==> src/rtl/alu_writeback_pkg.sv <==
// rtl/alu_writeback_pkg.sv - shared opcodes, flag indices, condition codes and FSM states
package alu_writeback_pkg;

  // ALU operation codes as presented on ALUX
  localparam logic [3:0] ALU_MOV = 4'b0000;
  localparam logic [3:0] ALU_ADD = 4'b0001;
  localparam logic [3:0] ALU_SUB = 4'b0010;
  localparam logic [3:0] ALU_AND = 4'b0011;
  localparam logic [3:0] ALU_OR  = 4'b0100;
  localparam logic [3:0] ALU_XOR = 4'b0101;
  localparam logic [3:0] ALU_NOT = 4'b0110;
  localparam logic [3:0] ALU_SL  = 4'b0111;
  localparam logic [3:0] ALU_SR  = 4'b1000;
  localparam logic [3:0] ALU_ASR = 4'b1001;
  localparam logic [3:0] ALU_ROL = 4'b1010;
  localparam logic [3:0] ALU_ROR = 4'b1011;
  localparam logic [3:0] ALU_INC = 4'b1100;
  localparam logic [3:0] ALU_DEC = 4'b1101;
  localparam logic [3:0] ALU_CMP = 4'b1110;
  localparam logic [3:0] ALU_SEX = 4'b1111;

  // Architectural flag layout {P,S,C,Z}
  localparam int FLAGS_W = 4;
  localparam int FLAG_Z  = 0;
  localparam int FLAG_C  = 1;
  localparam int FLAG_S  = 2;
  localparam int FLAG_P  = 3;

  // Condition select encodings
  localparam logic [2:0] CC_ALWAYS = 3'b000;
  localparam logic [2:0] CC_Z      = 3'b001;
  localparam logic [2:0] CC_NZ     = 3'b010;
  localparam logic [2:0] CC_C      = 3'b011;
  localparam logic [2:0] CC_NC     = 3'b100;
  localparam logic [2:0] CC_S      = 3'b101;
  localparam logic [2:0] CC_NS     = 3'b110;
  localparam logic [2:0] CC_P      = 3'b111;

  typedef enum logic {
    WB_EMPTY = 1'b0,
    WB_FULL  = 1'b1
  } wb_state_e;

  // Only the add/subtract/shift-left family produces a meaningful carry
  function automatic logic op_writes_carry(input logic [3:0] op);
    return (op == ALU_ADD) || (op == ALU_SUB) || (op == ALU_SL);
  endfunction

endpackage

==> src/rtl/alu_cond_eval.sv <==
// rtl/alu_cond_eval.sv - combinational condition-code evaluator shared with the branch unit
module alu_cond_eval
  import alu_writeback_pkg::*;
(
  input  logic [3:0] flags_i,
  input  logic [2:0] sel_i,
  output logic       true_o
);

  // Select the requested flag test
  always_comb begin
    true_o = 1'b0;
    case (sel_i)
      CC_ALWAYS: true_o = 1'b1;
      CC_Z:      true_o = flags_i[FLAG_Z];
      CC_NZ:     true_o = ~flags_i[FLAG_Z];
      CC_C:      true_o = flags_i[FLAG_C];
      CC_NC:     true_o = ~flags_i[FLAG_C];
      CC_S:      true_o = flags_i[FLAG_S];
      CC_NS:     true_o = ~flags_i[FLAG_S];
      CC_P:      true_o = flags_i[FLAG_P];
      default:   true_o = 1'b0;
    endcase
  end

endmodule

==> src/rtl/alu_writeback.sv <==
// rtl/alu_writeback.sv - ALU result write-back register, flags, shadow flags and condition codes
module alu_writeback
  import alu_writeback_pkg::*;
#(
  parameter int DATA_W     = 16,
  parameter int REG_ADDR_W = 4
) (
  input  logic                  clk_i,
  input  logic                  reset_i,
  input  logic                  alu_valid_i,
  output logic                  alu_ready_o,
  input  logic [3:0]            alux_i,
  input  logic [DATA_W-1:0]     result_i,
  input  logic                  sign_i,
  input  logic                  carry_i,
  input  logic                  zero_i,
  input  logic                  parity_i,
  input  logic [REG_ADDR_W-1:0] dest_i,
  input  logic                  flags_en_i,
  output logic                  wb_valid_o,
  input  logic                  wb_ready_i,
  output logic [DATA_W-1:0]     wb_data_o,
  output logic [REG_ADDR_W-1:0] wb_addr_o,
  output logic [3:0]            flags_o,
  input  logic                  flags_save_i,
  input  logic                  flags_restore_i,
  input  logic                  cc_req_i,
  input  logic [2:0]            cc_sel_i,
  output logic                  cc_valid_o,
  output logic                  cc_true_o
);

  wb_state_e             state_q;
  logic [DATA_W-1:0]     wb_data_q;
  logic [REG_ADDR_W-1:0] wb_addr_q;
  logic [FLAGS_W-1:0]    flags_q, flags_d;
  logic [FLAGS_W-1:0]    shadow_q, shadow_d;
  logic                  cc_valid_q, cc_true_q;
  logic                  cc_eval;
  logic                  accept;
  logic                  is_cmp;

  // A full entry can be refilled in the same cycle the register file drains it
  assign alu_ready_o = (state_q == WB_EMPTY) | wb_ready_i;
  assign accept      = alu_valid_i & alu_ready_o;
  assign is_cmp      = (alux_i == ALU_CMP);

  // Write-back entry FSM; compares update flags only and never occupy the entry
  always_ff @(posedge clk_i) begin
    if (reset_i) begin
      state_q   <= WB_EMPTY;
      wb_data_q <= '0;
      wb_addr_q <= '0;
    end else begin
      case (state_q)
        WB_EMPTY: begin
          if (accept && !is_cmp) begin
            state_q   <= WB_FULL;
            wb_data_q <= result_i;
            wb_addr_q <= dest_i;
          end
        end
        WB_FULL: begin
          if (accept && !is_cmp) begin
            wb_data_q <= result_i;
            wb_addr_q <= dest_i;
          end else if (wb_ready_i) begin
            state_q <= WB_EMPTY;
          end
        end
        default: state_q <= WB_EMPTY;
      endcase
    end
  end

  // Next flags: ALU update, then restore overrides; save always sees the pre-edge flags
  always_comb begin
    flags_d  = flags_q;
    shadow_d = shadow_q;
    if (accept && flags_en_i) begin
      flags_d[FLAG_Z] = zero_i;
      flags_d[FLAG_S] = sign_i;
      flags_d[FLAG_P] = parity_i;
      if (op_writes_carry(alux_i)) begin
        flags_d[FLAG_C] = carry_i;
      end
    end
    if (flags_restore_i) begin
      flags_d = shadow_q;
    end
    if (flags_save_i) begin
      shadow_d = flags_q;
    end
  end

  // Conditions are evaluated on the bypassed next flags so a same-cycle compare is visible
  alu_cond_eval u_cond_eval (
    .flags_i (flags_d),
    .sel_i   (cc_sel_i),
    .true_o  (cc_eval)
  );

  // Flag, shadow and condition-result registers
  always_ff @(posedge clk_i) begin
    if (reset_i) begin
      flags_q    <= '0;
      shadow_q   <= '0;
      cc_valid_q <= 1'b0;
      cc_true_q  <= 1'b0;
    end else begin
      flags_q    <= flags_d;
      shadow_q   <= shadow_d;
      cc_valid_q <= cc_req_i;
      if (cc_req_i) begin
        cc_true_q <= cc_eval;
      end
    end
  end

  assign wb_valid_o = (state_q == WB_FULL);
  assign wb_data_o  = wb_data_q;
  assign wb_addr_o  = wb_addr_q;
  assign flags_o    = flags_q;
  assign cc_valid_o = cc_valid_q;
  assign cc_true_o  = cc_true_q;

endmodule

==> config.mk <==
export PLATFORM = ihp-sg13g2
export DESIGN_NAME = alu_writeback
export DESIGN_NICKNAME = d
export VERILOG_FILES = /design/src/rtl/alu_writeback_pkg.sv /design/src/rtl/alu_cond_eval.sv /design/src/rtl/alu_writeback.sv
export SDC_FILE = /design/constraint.sdc
export NUM_CORES = 1
export LEC_CHECK = 0
export BUFFER_PORTS_ARGS = -buffer_cell sg13g2_buf_2
export CORE_MARGIN = 20
export CORE_UTILIZATION = 44
export DETAILED_ROUTE_END_ITERATION = 8
export PLACE_DENSITY_LB_ADDON = 0.05
export SYNTH_ARGS = -nofsm -noshare
export SYNTH_HDL_FRONTEND = slang
export SYNTH_SLANG_ARGS = --single-unit
==> constraint.sdc <==
create_clock -name clk_i -period 1.2 [get_ports clk_i]
set_clock_uncertainty 0.15 [all_clocks]
set_input_delay 0.12 -clock clk_i [delete_from_list [all_inputs] [get_ports clk_i]]
set_output_delay 0.12 -clock clk_i [all_outputs]
set_load 0.02 [all_outputs]
==> impl_table.tex, run 1 <==
\begin{tabular}{lr}
\hline
Metric & Value \\
\hline
\multicolumn{2}{l}{\textbf{Setup path}} \\
CP max FO & 3 \\
Arrival @ worst endpoint & 1250 ps \\
Cell family with most CP delay & multiplexers \\
Number of cells on the worst reg-to-reg path & 8 \\
Total buffers and inverters traversed by the critical path & 1 \\
Worst R2R End & cc\_true\_o \\
Sort of element at the start of the critical path & register \\
Worst R2R Start & wb\_valid\_o \\
Slack of the worst reg-to-reg path & -90 ps \\
Critical path start-end classification & reg2reg \\
Worst Path Required & roughly 1200 ps \\
Endpoint kind of the worst setup timing path & register \\
CP max-delay cell & dfrbpq\_2 \\
Worst-path cell chain & nor2b\_2 > inv\_4 > nand2b\_2 > mux2\_1 > mux4\_1 > a221oi\_1 > nand3b\_1 > a21oi\_1 \\
Max stage delay on crit path & 180 ps \\
\multicolumn{2}{l}{\textbf{Timing}} \\
Max Transition Viols Final & 0 \\
Post-route minimum period & 1290 ps \\
Hold slack final & -70.0 ps \\
Worst-case headroom to the max-slew limit & 0.932 \\
Transition time of the tightest slew-check pin & 171 ps \\
Post-route clock period utilization & 1.07 \\
Sum of negative setup slack & -89.1 ps \\
Final setup slack of the worst path & -89.1 ps \\
RSZ-0062 raised after global routing & true \\
Final hold vios & 3 \\
Final number of setup-violating endpoints & 1 \\
Maximum clock frequency & about 0.78 GHz \\
Number of max-fanout violations in the final report & 0 \\
\multicolumn{2}{l}{\textbf{Synth}} \\
Commonest cells in the synthesized netlist & 46 x nand2\_1, 31 x dfrbpq\_1, 28 x a21oi\_1 \\
Fraction of the mapped netlist area in simple logic gates & 0.235 \\
Area fraction in compound gates after synthesis & 0.122 \\
Main synth FF type & dfrbpq\_1 \\
Main combinational cell family by area after synthesis & simple AND/OR/NAND/NOR gates \\
Register area share after synthesis & 0.558 \\
Post-synthesis cell area & 2720 µm² \\
Cell taking the most area after synthesis & dfrbpq\_1 \\
Average footprint of a synthesized cell & between 15 and 20 µm² \\
Count of synthesis-stage warnings from yosys & 1 \\
Post-synth cell types & 25 \\
Dominant cells by area after synthesis & dfrbpq\_1 56\%, nand2\_1 12\%, a21oi\_1 9.3\% \\
Synth Register Bits & 31 \\
Proportion of netlist area held by the largest area contributor & 0.558 \\
Xor-xnor portion of the synthesized cell area & 0.00534 \\
Cells after Synth & between 150 and 200 \\
Post-synthesis mux area share & 0.0407 \\
Most used standard cell by instance count after synthesis & nand2\_1 \\
\multicolumn{2}{l}{\textbf{Route}} \\
Length of the first detailed-routing pass in iterations & 4 \\
Vias post-DR & 1522 \\
Avg WL per Cell & $\sim$20 µm \\
Detailed router's first-iteration violation count & 64 \\
Final ANT Viol Nets & 0 \\
Post-detailed-routing wire length & 6.57 mm \\
Number of vias per cell after detailed routing & between 4 and 5 \\
DRC & 0 \\
\multicolumn{2}{l}{\textbf{CTS}} \\
CTS tree & done \\
Clock insertion delay at the later pin of the skew report & 220 ps \\
Clock sink total & 31 \\
Maximum buffer depth of the clock tree & 2 \\
H-tree level count & 3 \\
Clock slew seen by the registers of the worst setup and hold paths & 40 ps \\
Clock tree root buffer cell & buf\_4 \\
Number of buffers inserted by hold repair at cts & 23 \\
TritonCTS buffer count & 9 \\
\multicolumn{2}{l}{\textbf{Global routing}} \\
Vias in the first global route & about 1600 \\
Metal4 GRT Util & 0 \\
Total global routing track utilization & 0.0660 \\
Number of antenna violations at the first check in global routing & 0 \\
Gr ovfl total & 0 \\
Maximum number of pins on one net before global-route repair & 9 \\
Metal3 global-route usage & 0.0984 \\
Busiest metal layer after global routing & Metal2 \\
First-pass GRT wire length & 9.85 mm \\
Metal2 GRT Util & 0.176 \\
\multicolumn{2}{l}{\textbf{Place}} \\
RePlAce Congestion & 0.547 \\
Cells after DPL & approximately 280 \\
Placed Area & about 3700 µm² \\
Post-DP HPWL & between 4 and 5 mm \\
Total of buffers placed on input and output ports & 66 \\
DP Worst Slack & -87.1 ps \\
\multicolumn{2}{l}{\textbf{Outcome}} \\
Failing checks & negative hold slack, negative setup slack \\
Outcome & finished, violations left \\
\multicolumn{2}{l}{\textbf{Floorplan}} \\
Initial core utilization & 0.460 \\
Die ar. & about 14000 µm² \\
Row count & 20 \\
Die Span Y & 119 µm \\
Floorplan Core Area & 5910 µm² \\
DIE WIDTH & between 100 and 150 µm \\
Ports & 67 \\
Taps Inserted & 0 \\
\multicolumn{2}{l}{\textbf{Power and ir drop}} \\
Total power divided by cell area & 555 nW/µm² \\
Maximum resistive drop on vdd & 5.13 mV \\
Leakage power & 126 nW \\
Tot Pwr & 2.43 mW \\
\multicolumn{2}{l}{\textbf{Worst hold path}} \\
Hold Crit Class & in2reg \\
Hold-critical path endpoint & cc\_true\_o \\
Hold Crit Depth & 2 \\
Hold\_sp & reset\_i \\
\multicolumn{2}{l}{\textbf{Final layout}} \\
Total of fill cells in the finished design & 282 \\
Final design instance area without fill & 4370 µm² \\
Diode insertion count for antenna repair & 0 \\
Final nets & 357 \\
Ratio of cells with drive above 1 in the final layout & 0.279 \\
Cell Count, Final, Fillers Out & 323 \\
Utilization after layout & 0.739 \\
Layout overhead on the synthesized area & 60.8\% \\
\multicolumn{2}{l}{\textbf{Job}} \\
Count of max-cap constraint violations & 0 \\
\hline
\end{tabular}
==> report_power, final <==
part           total [mW]  internal, mW  switching (mW)
logic               0.350         0.189           0.160
clock network       0.596         0.332           0.263
registers            1.48          1.46          0.0170
total                2.43          1.98           0.441
==> placed cells by master, fill, tap and decap left out <==
| cell type | netlist | layout |
|---|---|---|
| buf_2 | 0 | 68 |
| nand2_1 | 46 | 46 |
| tiehi | 1 | 31 |
| dfrbpq_1 | 31 | 30 |
| buf_1 | 8 | 29 |
| a21oi_1 | 28 | 28 |
| dlygate4sd3_1 | 0 | 23 |
| buf_4 | 0 | 9 |
| nor2b_1 | 7 | 7 |
| inv_1 | 5 | 6 |
| nand2b_1 | 6 | 6 |
| buf_8 | 0 | 6 |
| nor2_1 | 5 | 5 |
| mux2_1 | 4 | 4 |
| o21ai_1 | 4 | 4 |
| nand3_1 | 3 | 3 |
| nand4_1 | 2 | 2 |
| nor3_1 | 2 | 2 |
| a221oi_1 | 2 | 2 |
| nor2b_2 | 1 | 1 |
| inv_4 | 1 | 1 |
| and3_2 | 0 | 1 |
| nand2_2 | 1 | 1 |
| nand2b_2 | 1 | 1 |
| mux4_1 | 1 | 1 |
| xnor2_1 | 1 | 1 |
| nor4_2 | 0 | 1 |
| a21o_1 | 1 | 1 |
| nor4_1 | 2 | 1 |
| nand3b_1 | 1 | 1 |
| dfrbpq_2 | 0 | 1 |
==> layout make-up <==
class                   instances  area [µm²]  share of cell area
multi-input cells             119        1110               0.254
repair buffers                120        1300               0.298
clock buffers                  15         174              0.0398
clock inverters                 1        5.44             0.00124
tie cells                      31         225              0.0515
flip-flops and latches         31        1520               0.348
inverters                       6        38.1             0.00871
==> cells by family after synthesis <==
logic type | count (synthesis)
buffers and inverters | 14
AND/OR/NAND/NOR | 78
other | 1
flip-flops | 31
multiplexers | 5
AO/OA/AOI/OAI | 35
XOR/XNOR | 1
==> per-layer routing <==
metal,vias up,wire length (µm)
Metal3,13,2830
Metal2,650,3690
Metal5,-,0
Metal4,0,51
Metal1,859,-
==> what timing repair did <==
item,4_1_cts,5_1_grt
endpoints found under the hold margin,28,3
pin swaps,1,4
endpoints found under the setup margin,16,18
setup buffers,0,6
cloned,0,0
gates resized for setup,4,11
==> worst max-delay path by stage <==
stage | startpoint | endpoint | depth (start not counted)
floorplan | wb_valid_o | cc_true_o | 8
global placement | wb_valid_o | cc_true_o | 8
detailed placement | wb_valid_o | cc_true_o | 8
CTS | wb_valid_o | cc_true_o | 8
global route | wb_valid_o | cc_true_o | 9
finish | wb_valid_o | cc_true_o | 8
==> flip-flops by register name, indices dropped and copies added (netlist names) <==
register	count
wb_data_o	16
flags_o	4
cc_true_o	1
wb_valid_o	1
shadow_q	4
cc_valid_o	1
wb_addr_o	4
(Power assumes the default switching activity.)
==> run 2, diff against run 1 <==
--- a/config.mk
+++ b/config.mk
@@ -13,3 +13,4 @@
 export SYNTH_ARGS = -nofsm -noshare
 export SYNTH_HDL_FRONTEND = slang
 export SYNTH_SLANG_ARGS = --single-unit
+export TNS_END_PERCENT = 20
==> impl_table.tex, run 2 (synthesis gave the netlist of run 1 again) <==
\begin{tabular}{lr}
\hline
Metric & Value \\
\hline
\multicolumn{2}{l}{\textbf{Outcome}} \\
Outcome & finished, violations left \\
Failing checks & negative hold slack, negative setup slack \\
\multicolumn{2}{l}{\textbf{Floorplan}} \\
Die Span Y & 119 µm (unchanged) \\
Initial core utilization & 0.460 (unchanged) \\
Ports & 67 (unchanged) \\
Die ar. & 14100 µm² (unchanged) \\
DIE WIDTH & 119 µm (unchanged) \\
Taps Inserted & 0 (unchanged) \\
Row count & 20 (unchanged) \\
Floorplan Core Area & 5910 µm² (unchanged) \\
\multicolumn{2}{l}{\textbf{Timing}} \\
Max Transition Viols Final & 0 (unchanged) \\
RSZ-0062 raised after global routing & true \\
Final setup slack of the worst path & -91.5 ps (-2.42 ps) \\
Final hold vios & 3 (unchanged) \\
Maximum clock frequency & 0.774 GHz (-0.19\%) \\
Post-route minimum period & 1290 ps (+2.42 ps) \\
Hold slack final & -69.6 ps (+0.362 ps) \\
Post-route clock period utilization & 1.08 (+0.00202) \\
Transition time of the tightest slew-check pin & 173 ps (+2.62 ps) \\
Number of max-fanout violations in the final report & 0 (unchanged) \\
Final number of setup-violating endpoints & 1 (unchanged) \\
Worst-case headroom to the max-slew limit & 0.931 (-0.00105) \\
\multicolumn{2}{l}{\textbf{CTS}} \\
CTS tree & done \\
TritonCTS buffer count & 9 (unchanged) \\
Clock tree root buffer cell & buf\_4 \\
H-tree level count & 3 (unchanged) \\
Clock slew seen by the registers of the worst setup and hold paths & 40 ps (about the same) \\
Maximum buffer depth of the clock tree & 2 (unchanged) \\
Clock insertion delay at the later pin of the skew report & 220 ps (about the same) \\
Clock sink total & 31 (unchanged) \\
Number of buffers inserted by hold repair at cts & 23 (unchanged) \\
\multicolumn{2}{l}{\textbf{Final layout}} \\
Diode insertion count for antenna repair & 0 (unchanged) \\
Ratio of cells with drive above 1 in the final layout & 0.276 (-0.00310) \\
Utilization after layout & 0.739 (about the same) \\
Max FFs per register & 16 (unchanged) \\
Commonest cells after routing, fill and taps aside & 67 x buf\_2, 46 x nand2\_1, 31 x tiehi \\
Final nets & 357 (unchanged) \\
Cell Count, Final, Fillers Out & 323 (unchanged) \\
Layout overhead on the synthesized area & 60.7\% (about the same) \\
Most common cell after layout, fill and taps aside & buf\_2 \\
Total of fill cells in the finished design & 282 (unchanged) \\
\multicolumn{2}{l}{\textbf{Power and ir drop}} \\
Switching share of power & 0.182 (about the same) \\
Share of power burned in registers & 0.610 (about the same) \\
Combinational Power Share & 0.144 (about the same) \\
Clock network fraction of total power & 0.246 (about the same) \\
Switching Power & 440 µW (-0.10\%) \\
Total power divided by cell area & 555 nW/µm² (about the same) \\
Leakage power & 126 nW (about the same) \\
Design internal power & 1.98 mW (about the same) \\
Maximum resistive drop on vdd & 5.13 mV (about the same) \\
\multicolumn{2}{l}{\textbf{Global routing}} \\
Gr ovfl total & 0 (unchanged) \\
First-pass GRT wire length & 9.85 mm (unchanged) \\
Vias in the first global route & 1554 (unchanged) \\
Number of antenna violations at the first check in global routing & 0 (unchanged) \\
Maximum number of pins on one net before global-route repair & 9 (unchanged) \\
Total global routing track utilization & 0.0660 (unchanged) \\
\multicolumn{2}{l}{\textbf{Setup path}} \\
Critical path start-end classification & reg2reg \\
Sort of element at the start of the critical path & register \\
Arrival @ worst endpoint & 1250 ps (about the same) \\
Endpoint kind of the worst setup timing path & register \\
Worst Path Required & 1160 ps (about the same) \\
CP max FO & 3 (unchanged) \\
\multicolumn{2}{l}{\textbf{Route}} \\
Length of the first detailed-routing pass in iterations & 4 (unchanged) \\
Detailed router's first-iteration violation count & 64 (unchanged) \\
DRC & 0 (unchanged) \\
Avg WL per Cell & 20.3 µm (-0.46\%) \\
Number of vias per cell after detailed routing & 4.70 (-0.26\%) \\
Post-detailed-routing wire length & 6.54 mm (-0.46\%) \\
Vias post-DR & 1518 (-0.26\%) \\
Final ANT Viol Nets & 0 (unchanged) \\
\multicolumn{2}{l}{\textbf{Place}} \\
Cells after DPL & 278 (unchanged) \\
Post-DP HPWL & 4.95 mm (unchanged) \\
Total of buffers placed on input and output ports & 66 (unchanged) \\
DP Worst Slack & -87.1 ps (unchanged) \\
RePlAce Congestion & 0.547 (unchanged) \\
\multicolumn{2}{l}{\textbf{Job}} \\
Count of max-cap constraint violations & 0 (unchanged) \\
\multicolumn{2}{l}{\textbf{Worst hold path}} \\
Hold Crit Class & in2reg \\
\hline
\end{tabular}
run 2: changes by cell type in the layout (fill, tap and decap cells not counted):
cell,previous run,this run
buf_1,29,30
buf_2,68,67
run 2: area by class of cell:
| type | instances | area (µm²) | share of cell area |
|---|---|---|---|
| clock inverters | 1 | 5.44 | 0.00125 |
| tie cells | 31 | 225 | 0.0515 |
| repair buffers | 120 | 1300 | 0.297 |
| inverters | 6 | 38.1 | 0.00872 |
| clock buffers | 15 | 174 | 0.0399 |
| flip-flops and latches | 31 | 1520 | 0.348 |
| multi-input cells | 119 | 1110 | 0.254 |
run 2: worst paths after layout:
kind / cells past startpoint / endpoint / slack, ps / start
setup / recovery: 8 / cc_true_o / -90 / wb_valid_o
hold / removal: 2 / cc_true_o / -70 / reset_i
setup reg to reg: 8 / cc_true_o / -90 / wb_valid_o
hold reg to reg: 2 / wb_data_o[12] / 150 / wb_data_o[12]
run 2: power by group through the flow:
stage	registers (mW)	clock network [mW]	logic, mW
floorplan	1.52	0	0.110
global placement	1.49	0	0.272
detailed placement	1.50	0	0.276
CTS	1.48	0.612	0.323
global route	1.48	0.655	0.381
finish	1.48	0.596	0.349
run 2: critical path, cell delays in order (launching register included):
cell and delay, ps:
dfrbpq_2 180, nor2b_2 120, inv_4 40, nand2b_2 40
mux2_1 170, mux4_1 180, a221oi_1 140, nand3b_1 100
a21oi_1 50
run 2: per-layer routing:
metal   track usage  wire length (µm)  up-vias
Metal1            -                 -      859
Metal3       0.0984              2820       12
Metal2        0.176              3670      647
Metal4            0                52        0
Metal5            0                 0        -
run 2: per-stage QoR:
stage / instance area [µm²] / power (mW) / TNS, ps / hold slack (ps)
2_1_floorplan: 2940 / 1.63 / -164 / 28.7
3_3_place_gp: 3690 / 1.77 / -237 / 135
3_5_place_dp: 3690 / 1.77 / -382 / 142
4_1_cts: 4260 / 2.41 / -93.8 / -73.0
5_1_grt: 4370 / 2.52 / -202 / -80.1
6_report: 4370 / 2.42 / -91.5 / -69.6
run 2: what timing repair did:
action,4_1_cts,5_1_grt
setup endpoints to repair,16,18
resized for setup,4,10
gates cloned,0,0
endpoints found under the hold margin,28,3
setup buffers,0,6
pin swaps,1,2
